### src/rtl/approx_adder_pkg.sv
// approx_adder_pkg: shared widths, types and the lower-part-OR approximate add function
package approx_adder_pkg;
  localparam int OP_W = 12;
  localparam int SUM_W = OP_W + 1;
  localparam int MAX_W = 64;
  typedef logic [OP_W-1:0] operand_t;
  typedef logic [SUM_W-1:0] sum_t;
  typedef logic [MAX_W:0] wide_t;
  // Low l bits are OR-ed; bit l-1 of both operands predicts the carry into the exact upper part.
  function automatic wide_t lor_add(input wide_t a, input wide_t b, input int l);
    wide_t m, c;
    m = (wide_t'(1) << l) - wide_t'(1);
    c = (l > 0) ? (((a & b) >> (l - 1)) & wide_t'(1)) : '0;
    return (((a >> l) + (b >> l) + c) << l) | ((a | b) & m);
  endfunction
endpackage

### src/rtl/approx_add_core.sv
// approx_add_core: stage-0 exact / lower-part-OR sum select, plus the shadow exact sum
module approx_add_core import approx_adder_pkg::*; #(
  parameter int WIDTH = OP_W,
  parameter int APPROX_LSB = 4
) (
  input  logic [WIDTH-1:0] i_a,
  input  logic [WIDTH-1:0] i_b,
  input  logic             i_approx,
  output logic [WIDTH:0]   o_sum,
  output logic [WIDTH:0]   o_exact
);
  logic [MAX_W-WIDTH-1:0] w_unused_hi;
  logic [WIDTH:0] w_lor;
  // operands are zero-extended, so only the low WIDTH+1 bits of the wide result carry information
  always_comb begin
    {w_unused_hi, w_lor} = lor_add(wide_t'(i_a), wide_t'(i_b), APPROX_LSB);
    o_exact = {1'b0, i_a} + {1'b0, i_b};
    o_sum = i_approx ? w_lor : o_exact;
  end
endmodule

### src/rtl/approx_adder_pipe.sv
// approx_adder_pipe: elastic pipelined approximate adder; APPROX_ADDER_ERR_MON_EN adds an error monitor
module approx_adder_pipe import approx_adder_pkg::*; #(
  parameter int WIDTH = OP_W,
  parameter int APPROX_LSB = 4,
  parameter int STAGES = 2
`ifdef APPROX_ADDER_ERR_MON_EN
  , parameter int ERR_W = 16
`endif
) (
  input  logic             clk,
  input  logic             rst_n,
  input  logic             in_valid,
  output logic             in_ready,
  input  logic [WIDTH-1:0] in_a,
  input  logic [WIDTH-1:0] in_b,
  input  logic             in_approx,
  output logic             out_valid,
  input  logic             out_ready,
  output logic [WIDTH:0]   out_sum,
  output logic             out_approx,
  output logic             busy
`ifdef APPROX_ADDER_ERR_MON_EN
  ,
  input  logic             err_clr,
  output logic [ERR_W-1:0] err_cnt,
  output logic [WIDTH:0]   err_max
`endif
);
  localparam int SW = WIDTH + 1;
  logic [SW-1:0] w_sum0, w_ex0;
  logic [STAGES-1:0] w_v, w_tag;
  logic [SW-1:0] w_sum [STAGES];
  logic [STAGES:0] w_adv;

  approx_add_core #(.WIDTH(WIDTH), .APPROX_LSB(APPROX_LSB)) u_core (
    .i_a(in_a),
    .i_b(in_b),
    .i_approx(in_approx),
    .o_sum(w_sum0),
    .o_exact(w_ex0)
  );

  // back-propagated advance: a slice may load when it is empty or its successor moves on
  always_comb begin
    w_adv[STAGES] = out_ready;
    for (int k = STAGES - 1; k >= 0; k--) w_adv[k] = !w_v[k] | w_adv[k+1];
  end

`ifdef APPROX_ADDER_ERR_MON_EN
  logic [SW-1:0] w_ex [STAGES];
`else
  logic [SW-1:0] w_unused_ex;
  assign w_unused_ex = w_ex0;
`endif

  for (genvar i = 0; i < STAGES; i++) begin : g_st
    logic r_v, r_tag;
    logic [SW-1:0] r_sum;
    logic w_vi, w_ti;
    logic [SW-1:0] w_si;
    if (i == 0) begin : g_in
      assign w_vi = in_valid;
      assign w_ti = in_approx;
      assign w_si = w_sum0;
    end else begin : g_in
      assign w_vi = w_v[i-1];
      assign w_ti = w_tag[i-1];
      assign w_si = w_sum[i-1];
    end
    // elastic slice: take the upstream item on advance, otherwise hold data stable
    always_ff @(posedge clk or negedge rst_n) begin
      if (!rst_n) begin
        r_v <= 1'b0;
        r_tag <= 1'b0;
        r_sum <= '0;
      end else if (w_adv[i]) begin
        r_v <= w_vi;
        if (w_vi) begin
          r_tag <= w_ti;
          r_sum <= w_si;
        end
      end
    end
    assign w_v[i] = r_v;
    assign w_tag[i] = r_tag;
    assign w_sum[i] = r_sum;
`ifdef APPROX_ADDER_ERR_MON_EN
    logic [SW-1:0] r_ex, w_ei;
    if (i == 0) begin : g_ex
      assign w_ei = w_ex0;
    end else begin : g_ex
      assign w_ei = w_ex[i-1];
    end
    // shadow exact sum travels with its transaction under the same advance rule
    always_ff @(posedge clk or negedge rst_n) begin
      if (!rst_n) r_ex <= '0;
      else if (w_adv[i] && w_vi) r_ex <= w_ei;
    end
    assign w_ex[i] = r_ex;
`endif
  end

  assign in_ready = w_adv[0];
  assign out_valid = w_v[STAGES-1];
  assign out_sum = w_sum[STAGES-1];
  assign out_approx = w_tag[STAGES-1];
  assign busy = |w_v;

`ifdef APPROX_ADDER_ERR_MON_EN
  logic [ERR_W-1:0] r_err_cnt;
  logic [SW-1:0] r_err_max, w_diff, w_ex_out;
  logic w_err;
  assign w_ex_out = w_ex[STAGES-1];
  assign w_err = out_valid & out_ready & out_approx & (out_sum != w_ex_out);
  assign w_diff = (out_sum > w_ex_out) ? out_sum - w_ex_out : w_ex_out - out_sum;
  // error statistics; a clear wins over a coincident error event
  always_ff @(posedge clk or negedge rst_n) begin
    if (!rst_n) begin
      r_err_cnt <= '0;
      r_err_max <= '0;
    end else if (err_clr) begin
      r_err_cnt <= '0;
      r_err_max <= '0;
    end else if (w_err) begin
      r_err_cnt <= (&r_err_cnt) ? r_err_cnt : r_err_cnt + 1'b1;
      r_err_max <= (w_diff > r_err_max) ? w_diff : r_err_max;
    end
  end
  assign err_cnt = r_err_cnt;
  assign err_max = r_err_max;
`endif
endmodule

### config.mk
export PLATFORM = asap7
export DESIGN_NAME = approx_adder_pipe
export DESIGN_NICKNAME = d
export VERILOG_FILES = /design/src/rtl/approx_adder_pkg.sv /design/src/rtl/approx_add_core.sv /design/src/rtl/approx_adder_pipe.sv
export SDC_FILE = /design/constraint.sdc
export NUM_CORES = 1
export LEC_CHECK = 0
export ABC_AREA = 1
export BUFFER_PORTS_ARGS = -buffer_cell BUFx4_ASAP7_75t_R
export CAP_MARGIN = 5
export CELL_PAD_IN_SITES_DETAIL_PLACEMENT = 0
export CELL_PAD_IN_SITES_GLOBAL_PLACEMENT = 1
export CORE_MARGIN = 1
export CORE_UTILIZATION = 30
export CORNER = WC
export DETAILED_ROUTE_END_ITERATION = 6
export PLACE_DENSITY_LB_ADDON = 0.1
export SYNTH_ARGS = -nofsm -noshare
export SYNTH_HDL_FRONTEND = slang
export SYNTH_HIERARCHICAL = 1
export SYNTH_MINIMUM_KEEP_SIZE = 0
export SYNTH_SLANG_ARGS = --single-unit
### constraint.sdc
# times in ps, capacitances in fF
create_clock -name clk -period 590 [get_ports clk]
set_input_delay 118 -clock clk [delete_from_list [all_inputs] [get_ports clk]]
set_output_delay 118 -clock clk [all_outputs]
set_load 1 [all_outputs]
==> impl_metrics.py, run 1 <==
metrics = {
    "run_status": {
        "status": "finished, final reports clean",
    },
    "timing": {
        "finClkSkew_ps": 3.40,
        "tns_ps": 0,
        "max-slew-margin-rel": 0.567,
        "finalMaxSlewViolations": 0,
        "finalCritPeriodShare": 0.855,
        "final.min_clock_period_ps": 505,
        "rsz0062_at_grt": "no",
        "worstMarginPinSlew_ps": 138,
        "finalSetupViolations": 0,
        "max_freq_mhz": 1980,
        "hold_violations": 0,
    },
    "cells_and_area": {
        "final_cells": 461,
        "nNetsFinal": 411,
        "final-seq-area_um2": 11.4,
        "areaGrowthSynthToFinish_pct": 22.2,
        "utilization": 0.374,
        "num_antenna_cells": 0,
        "multiInputGateArea_um2": 22.7,
        "final_common_cell": "OAI21x1",
        "fillCellCount": 703,
        "drive_gt1_frac": 0.280,
        "final_cell_mix": "OAI21x1 (55), INVx1 (52), BUFx4 (50)",
    },
    "floorplan": {
        "ios": 46,
        "die_w_um": 13.2,
        "coreArea_um2": 123,
        "rows": 41,
        "die_area_um2": 174,
        "fp.dieH_um": 13.2,
        "start_util": 0.306,
    },
    "drt": {
        "vias": 2459,
        "wl_um": 662,
        "postRouteAntennaNets": 0,
        "drt_pass1_iterations": 4,
        "wl_per_cell_um": 1.44,
        "first_iter_violations": 30,
        "drc": 0,
        "avgViaCountPerCell": 5.33,
    },
    "pwr": {
        "p_comb_frac": 0.475,
        "switching_share": 0.374,
        "power.switching_mw": 0.0627,
        "p_int_mw": 0.105,
        "power_leakage_nw": 404,
        "pwr_density_cell_nw_per_um2": 3640,
        "irDropWorstVdd_mv": 1.55,
        "pwr-share-seq": 0.349,
        "power_frac_clock": 0.175,
    },
    "global_route": {
        "grt_pass1_wl_um": 1160,
        "gr-total-overflow": 0,
        "grt_max_degree": 31,
        "grt.total_usage": 0.0507,
        "grt_pass1_vias": 2434,
    },
    "critical_path": {
        "worst_ep_arrival_time_ps": 387,
        "cp_max_fo": 12,
        "critPathKind": "reg2out",
        "end_kind": "output port",
        "startpoint_type": "flip-flop",
        "cp.required_ps": 472,
    },
    "clock_tree": {
        "cts_tree": "done",
        "cts_setup_buffers": 0,
        "ctsHtreeMaxLevel": 2,
        "clock-sinks": 30,
        "cts_made_buffers": 5,
        "ctsResizeCount": 0,
        "holdBufCountCts": 0,
        "clock_latency_ps": 76,
        "cts.path.max_buffers": 2,
        "clkTransAtPathRegs_ps": 28,
        "root_buffer": "BUFx4",
    },
    "yosys": {
        "yosysWarnings": 33,
        "synth.cell_area_um2": 37.6,
        "syn_area_per_cell_um2": 0.125,
        "synthesis.instances": 302,
    },
    "place": {
        "portBuffers": 45,
        "dpl.hpwl_um": 551,
        "gp_congestion": 0.488,
        "placed_cells": 454,
    },
    "worst_hold_path": {
        "hp-class": "in2async",
    },
    "run": {
        "drv_cap": 0,
    },
}
area by class of cell:
class,count,area share
multi-input cells,204,0.493
flip-flops and latches,30,0.247
repair buffers,49,0.106
inverters,59,0.0593
well taps,82,0.0520
tie cells,30,0.0285
clock buffers,7,0.0143
stage by stage:
step / setup WS [ps] / hold slack, ps / power [mW] / area (µm²)
global placement: 72.0 / 80.9 / 0.140 / 45.4
detailed placement: 69.9 / 82.0 / 0.141 / 45.4
CTS: 78.7 / 57.1 / 0.171 / 46.0
finish: 85.3 / 58.0 / 0.168 / 46.0
floorplan: 144 / 78.9 / 0.119 / 38.9
global route: 67.0 / 57.4 / 0.177 / 46.0
worst max-delay path, stage by stage, from the launching register on:
cell and delay (ps):
DFFASRHQNx1 146, BUFx2 88, NAND2x1 34, BUFx4 41
worst paths after layout:
path / start / endpoint / slack [ps] / depth (start not counted)
setup / recovery: g_st[0].r_v / busy / 85 / 3
hold / removal: rst_n / out_sum[9] / 58 / 1
setup reg to reg: out_valid / g_st[0].r_sum[9] / 186 / 5
hold reg to reg: g_st[0].r_sum[5] / out_sum[5] / 78 / 1
max in group asynchronous: rst_n / g_st[0].r_sum[1] / 500 / 1
min in group clk: g_st[0].r_sum[5] / out_sum[5] / 78 / 1
power groups by stage:
| stage | combinational [mW] | clock [mW] | sequential (mW) |
|---|---|---|---|
| finish | 0.0797 | 0.0294 | 0.0586 |
| global route | 0.0854 | 0.0319 | 0.0592 |
| CTS | 0.0812 | 0.0306 | 0.0588 |
| detailed placement | 0.0810 | 0 | 0.0598 |
| global placement | 0.0807 | 0 | 0.0597 |
| floorplan | 0.0606 | 0 | 0.0587 |
metal layers:
layer	global-route usage	routed length, µm	vias up
M1	-	-	1049
M2	0.113	270	1319
M3	0.101	335	67
M4	0.0147	30	24
M5	0.0192	26	0
M6	0	0	0
M7	0	0	-
registers in the layout (all words and copies together) (netlist names):
| register | cells |
|---|---|
| g_st.r_sum | 13 |
| g_st.r_tag | 1 |
| out_sum | 13 |
| g_st.r_v | 1 |
| out_valid | 1 |
| out_approx | 1 |
No activity file was read; power rests on OpenSTA's default activity.
==> run 2, diff against run 1 <==
clock period = 540 ps   (was 590 ps; I/O delays follow)
==> run 2 against run 1 <==
Effect of this change:
- highest routed layer unchanged
- global-route usage down 0.17 points
- clock skew rose by 0.17 ps
- sequential share of layout area down 0.20 points
- flip-flop and latch count did not move
- non-clock buffer count unchanged
- total power up 17%
- design area grew 0.82%
- combinational power up 8.9%
- first-iteration DRC count grew 20%
- largest cell class unchanged
- critical path depth stayed put
- utilization grew 0.31 points
==> impl_metrics.py, run 2 (same netlist as run 1, synthesis figures left out) <==
metrics = {
    "cells_and_area": {
        "final_cell_mix": "OAI21x1 (55), INVx1 (52), BUFx4 (50)",
        "num_antenna_cells": 0,
        "areaGrowthSynthToFinish_pct": 23.2,
        "multiInputGateArea_um2": 22.7,
        "final-seq-area_um2": 11.4,
        "final_common_cell": "OAI21x1",
        "nNetsFinal": 411,
        "drive_gt1_frac": 0.282,
        "fillCellCount": 671,
    },
    "clock_tree": {
        "clock-sinks": 30,
        "ctsResizeCount": 0,
        "clock_latency_ps": 77,
        "cts.path.max_buffers": 2,
        "cts_made_buffers": 5,
        "cts_setup_buffers": 0,
        "holdBufCountCts": 0,
        "clkTransAtPathRegs_ps": 29,
        "root_buffer": "BUFx4",
        "cts_tree": "done",
        "ctsHtreeMaxLevel": 2,
    },
    "place": {
        "portBuffers": 45,
        "gp_congestion": 0.490,
        "dpl.hpwl_um": 553,
    },
    "global_route": {
        "grt_pass1_wl_um": 1120,
        "grt.total_usage": 0.0489,
        "grt_max_degree": 31,
        "grt_pass1_vias": 2402,
        "gr-total-overflow": 0,
    },
    "critical_path": {
        "critPathKind": "reg2out",
        "end_kind": "output port",
        "cp.required_ps": 432,
        "cp_max_fo": 8,
        "startpoint_type": "flip-flop",
        "worst_ep_arrival_time_ps": 350,
    },
    "timing": {
        "finalMaxSlewViolations": 0,
        "worst_hold_slack_ps": 44.9,
        "rsz0062_at_grt": "no",
        "worstMarginPinSlew_ps": 153,
        "tns_ps": 0,
        "max_freq_mhz": 2180,
        "finClkSkew_ps": 3.57,
        "finalCritPeriodShare": 0.849,
        "hold_violations": 0,
        "finalSetupViolations": 0,
        "max-slew-margin-rel": 0.521,
        "final.min_clock_period_ps": 458,
    },
    "floorplan": {
        "fp.dieH_um": 13.2,
        "coreArea_um2": 123,
        "rows": 41,
        "die_w_um": 13.2,
        "ios": 46,
        "die_area_um2": 174,
        "start_util": 0.306,
    },
    "pwr": {
        "pwr_density_cell_nw_per_um2": 4230,
        "irDropWorstVdd_mv": 2.02,
        "power_leakage_nw": 412,
    },
    "drt": {
        "first_iter_violations": 36,
        "wl_um": 654,
        "vias": 2418,
        "wl_per_cell_um": 1.42,
        "drc": 0,
        "avgViaCountPerCell": 5.23,
        "postRouteAntennaNets": 0,
        "drt_pass1_iterations": 3,
    },
    "worst_hold_path": {
        "hp-class": "in2async",
    },
    "run_status": {
        "status": "finished, final reports clean",
    },
    "run": {
        "drv_cap": 0,
    },
}
-- run 2: layer usage --
layer  track usage  vias up  wire length [µm]
M7               0        -                 0
M6               0        0                 0
M5          0.0183        0                26
M4          0.0147       25                34
M3          0.0994       71               326
M2           0.107     1271               267
M1               -     1051                 -
-- run 2: per-stage QoR --
stage | total power, mW | setup slack, ps | instance area (µm²) | std cells | utilization
after detailed placement | 0.154 | 30.7 | 45.4 | 454 | 0.368
after floorplan | 0.130 | 104 | 38.9 | 331 | -
after global routing | 0.206 | 62.2 | 46.4 | 462 | 0.377
final | 0.196 | 81.6 | 46.4 | 462 | 0.377
after global placement | 0.154 | 32.3 | 45.4 | 454 | 0.368
after CTS | 0.199 | 71.0 | 46.4 | 462 | 0.377
-- run 2: cell type report --
| class | instances | share of cell area |
|---|---|---|
| tie | 30 | 0.0283 |
| multi-input combinational | 204 | 0.489 |
| tap | 82 | 0.0515 |
| sequential | 30 | 0.245 |
| timing repair buffer | 49 | 0.105 |
| clock buffer | 8 | 0.0223 |
| inverter | 59 | 0.0588 |
-- run 2: worst paths after layout --
check	from	to	slack, ps	cells after the start
setup reg to reg	out_valid	g_st[0].r_sum[3]	134	5
setup / recovery	g_st[0].r_v	in_ready	82	3
hold / removal	rst_n	out_sum[9]	45	1
max in group asynchronous	rst_n	g_st[0].r_tag	458	1
hold reg to reg	g_st[0].r_sum[7]	out_sum[7]	78	1
min in group clk	in_valid	g_st[0].r_v	69	2
-- run 2: power breakdown --
part / internal (mW) / switching [mW] / total [mW]
combinational: 0.0403 / 0.0463 / 0.0868
clock: 0.0276 / 0.0176 / 0.0452
sequential: 0.0581 / 0.00591 / 0.0640
-- run 2: critical path: stages, from the launching register on --
cell and delay, ps:
DFFASRHQNx1 150, NOR3x1 60, INVx1 23, BUFx4 38
==> run 3, diff against run 2 <==
clock period = 465 ps   (was 540 ps; I/O delays follow)
==> run 3 against run 2 <==
Effect of this change:
- hold slack worse by 13 ps
- utilization increased by 1.2 points
- combinational power grew 21%
- critical path depth did not move
- setup slack worse by 37 ps
- via count increased by 5.1%
- first-iteration DRC count down 8.3%
- critical path type unchanged
- largest power group unchanged
- highest routed layer unchanged
==> impl_metrics.py, run 3 (same netlist as run 1, synthesis figures left out) <==
metrics = {
    "global_route": {
        "gr-total-overflow": 0,
        "grt_max_degree": 31,
        "grt_pass1_vias": 2468,
        "grt_pass1_wl_um": 1140,
        "grt.total_usage": 0.0497,
    },
    "clock_tree": {
        "root_buffer": "BUFx4",
        "clock-sinks": 30,
        "ctsHtreeMaxLevel": 2,
        "cts_tree": "done",
        "holdBufCountCts": 0,
        "ctsResizeCount": 0,
        "cts_made_buffers": 5,
        "clkTransAtPathRegs_ps": 29,
        "clock_latency_ps": 77,
        "cts_setup_buffers": 0,
        "cts.path.max_buffers": 2,
    },
    "critical_path": {
        "startpoint_type": "flip-flop",
        "crit_start": "g_st[0].r_v",
        "critPathKind": "reg2out",
        "timing.reg2reg.setup_slack_ps": 113,
        "cp_max_fo": 7,
        "worstReg2RegEnd": "g_st[0].r_sum[4]",
        "r2r.worst_path.cells": 5,
        "timing.rr.start": "g_st[0].r_v",
        "cp.required_ps": 372,
        "worst_ep_arrival_time_ps": 328,
        "end_kind": "output port",
        "worstSetupEndpoint": "in_ready",
    },
    "timing": {
        "hold_violations": 0,
        "final.min_clock_period_ps": 421,
        "finalCritPeriodShare": 0.905,
        "tns_ps": 0,
        "max_freq_mhz": 2380,
        "finalMaxSlewViolations": 0,
        "finClkSkew_ps": 4.00,
        "max-slew-margin-rel": 0.604,
        "worstMarginPinSlew_ps": 127,
        "rsz0062_at_grt": "no",
        "finalSetupViolations": 0,
    },
    "drt": {
        "vias": 2541,
        "avgViaCountPerCell": 5.24,
        "wl_um": 648,
        "first_iter_violations": 33,
        "drc": 0,
        "wl_per_cell_um": 1.34,
        "postRouteAntennaNets": 0,
        "drt_pass1_iterations": 2,
    },
    "pwr": {
        "p_comb_frac": 0.485,
        "p_int_mw": 0.136,
        "irDropWorstVdd_mv": 2.45,
        "pwr_density_cell_nw_per_um2": 4530,
        "switching_share": 0.371,
        "power_leakage_nw": 433,
        "power.switching_mw": 0.0806,
        "pwr-share-seq": 0.342,
        "power_frac_clock": 0.173,
    },
    "floorplan": {
        "ios": 46,
        "fp.dieH_um": 13.2,
        "coreArea_um2": 123,
        "die_area_um2": 174,
        "start_util": 0.306,
        "die_w_um": 13.2,
        "rows": 41,
    },
    "run": {
        "drv_cap": 0,
    },
    "cells_and_area": {
        "fillCellCount": 697,
        "num_antenna_cells": 0,
        "drive_gt1_frac": 0.323,
        "final_cell_mix": "OAI21x1 (55), INVx1 (52), BUFx4 (50)",
        "utilization": 0.389,
        "final-seq-area_um2": 11.4,
        "final_common_cell": "OAI21x1",
        "nNetsFinal": 435,
        "final_cells": 485,
        "multiInputGateArea_um2": 22.7,
        "areaGrowthSynthToFinish_pct": 27.2,
    },
    "place": {
        "gp_congestion": 0.501,
        "portBuffers": 45,
        "dpl.hpwl_um": 553,
        "placed_cells": 478,
    },
    "run_status": {
        "status": "finished, final reports clean",
    },
    "worst_hold_path": {
        "hp-class": "in2async",
    },
}
[run 3: worst min path at each step]
stage | startpoint | to | slack (ps) | cells after the start
after CTS | rst_n | out_sum[11] | 32 | 1
after floorplan | rst_n | g_st[0].r_sum[0] | 65 | 0
final | rst_n | out_sum[9] | 32 | 1
after global placement | g_st[0].r_sum[1] | out_sum[1] | 82 | 1
after detailed placement | g_st[0].r_sum[7] | out_sum[7] | 81 | 1
after global routing | rst_n | out_sum[11] | 31 | 1
[run 3: worst max-delay path: stages (launching register included)]
cell and delay [ps]:
DFFASRHQNx1 137, NOR3x1 49, INVx1 21, BUFx4 42
[run 3: metrics by stage]
stage / cell area (µm²) / setup slack, ps / total power [mW] / hold WS, ps
after CTS: 47.9 / 38.8 / 0.220 / 32.5
after floorplan: 38.9 / 44.0 / 0.151 / 64.8
after global placement: 47.2 / -22.6 / 0.182 / 81.5
after detailed placement: 47.2 / -24.8 / 0.183 / 81.4
final: 47.9 / 44.2 / 0.217 / 31.7
after global routing: 47.9 / 26.3 / 0.228 / 31.3
[run 3: power groups by stage]
stage	sequential, mW	clock (mW)	combinational, mW
2_1_floorplan	0.0744	0	0.0768
3_3_place_gp	0.0756	0	0.106
3_5_place_dp	0.0757	0	0.107
4_1_cts	0.0744	0.0387	0.107
5_1_grt	0.0751	0.0408	0.113
6_report	0.0743	0.0375	0.105
[run 3: layout make-up]
| class | instances | share of cell area |
|---|---|---|
| Timing Repair Buffer | 73 | 0.141 |
| Multi-Input combinational cell | 204 | 0.473 |
| Inverter | 59 | 0.0569 |
| Tie cell | 30 | 0.0274 |
| Tap cell | 82 | 0.0499 |
| Sequential cell | 30 | 0.237 |
| Clock buffer | 7 | 0.0137 |
[run 3: per-layer routing]
layer / vias up / routed length, µm / global-route usage
M7: - / 0 / 0
M6: 0 / 0 / 0
M5: 0 / 23 / 0.0169
M4: 25 / 30 / 0.0147
M3: 67 / 324 / 0.0983
M2: 1352 / 270 / 0.113
M1: 1097 / - / -
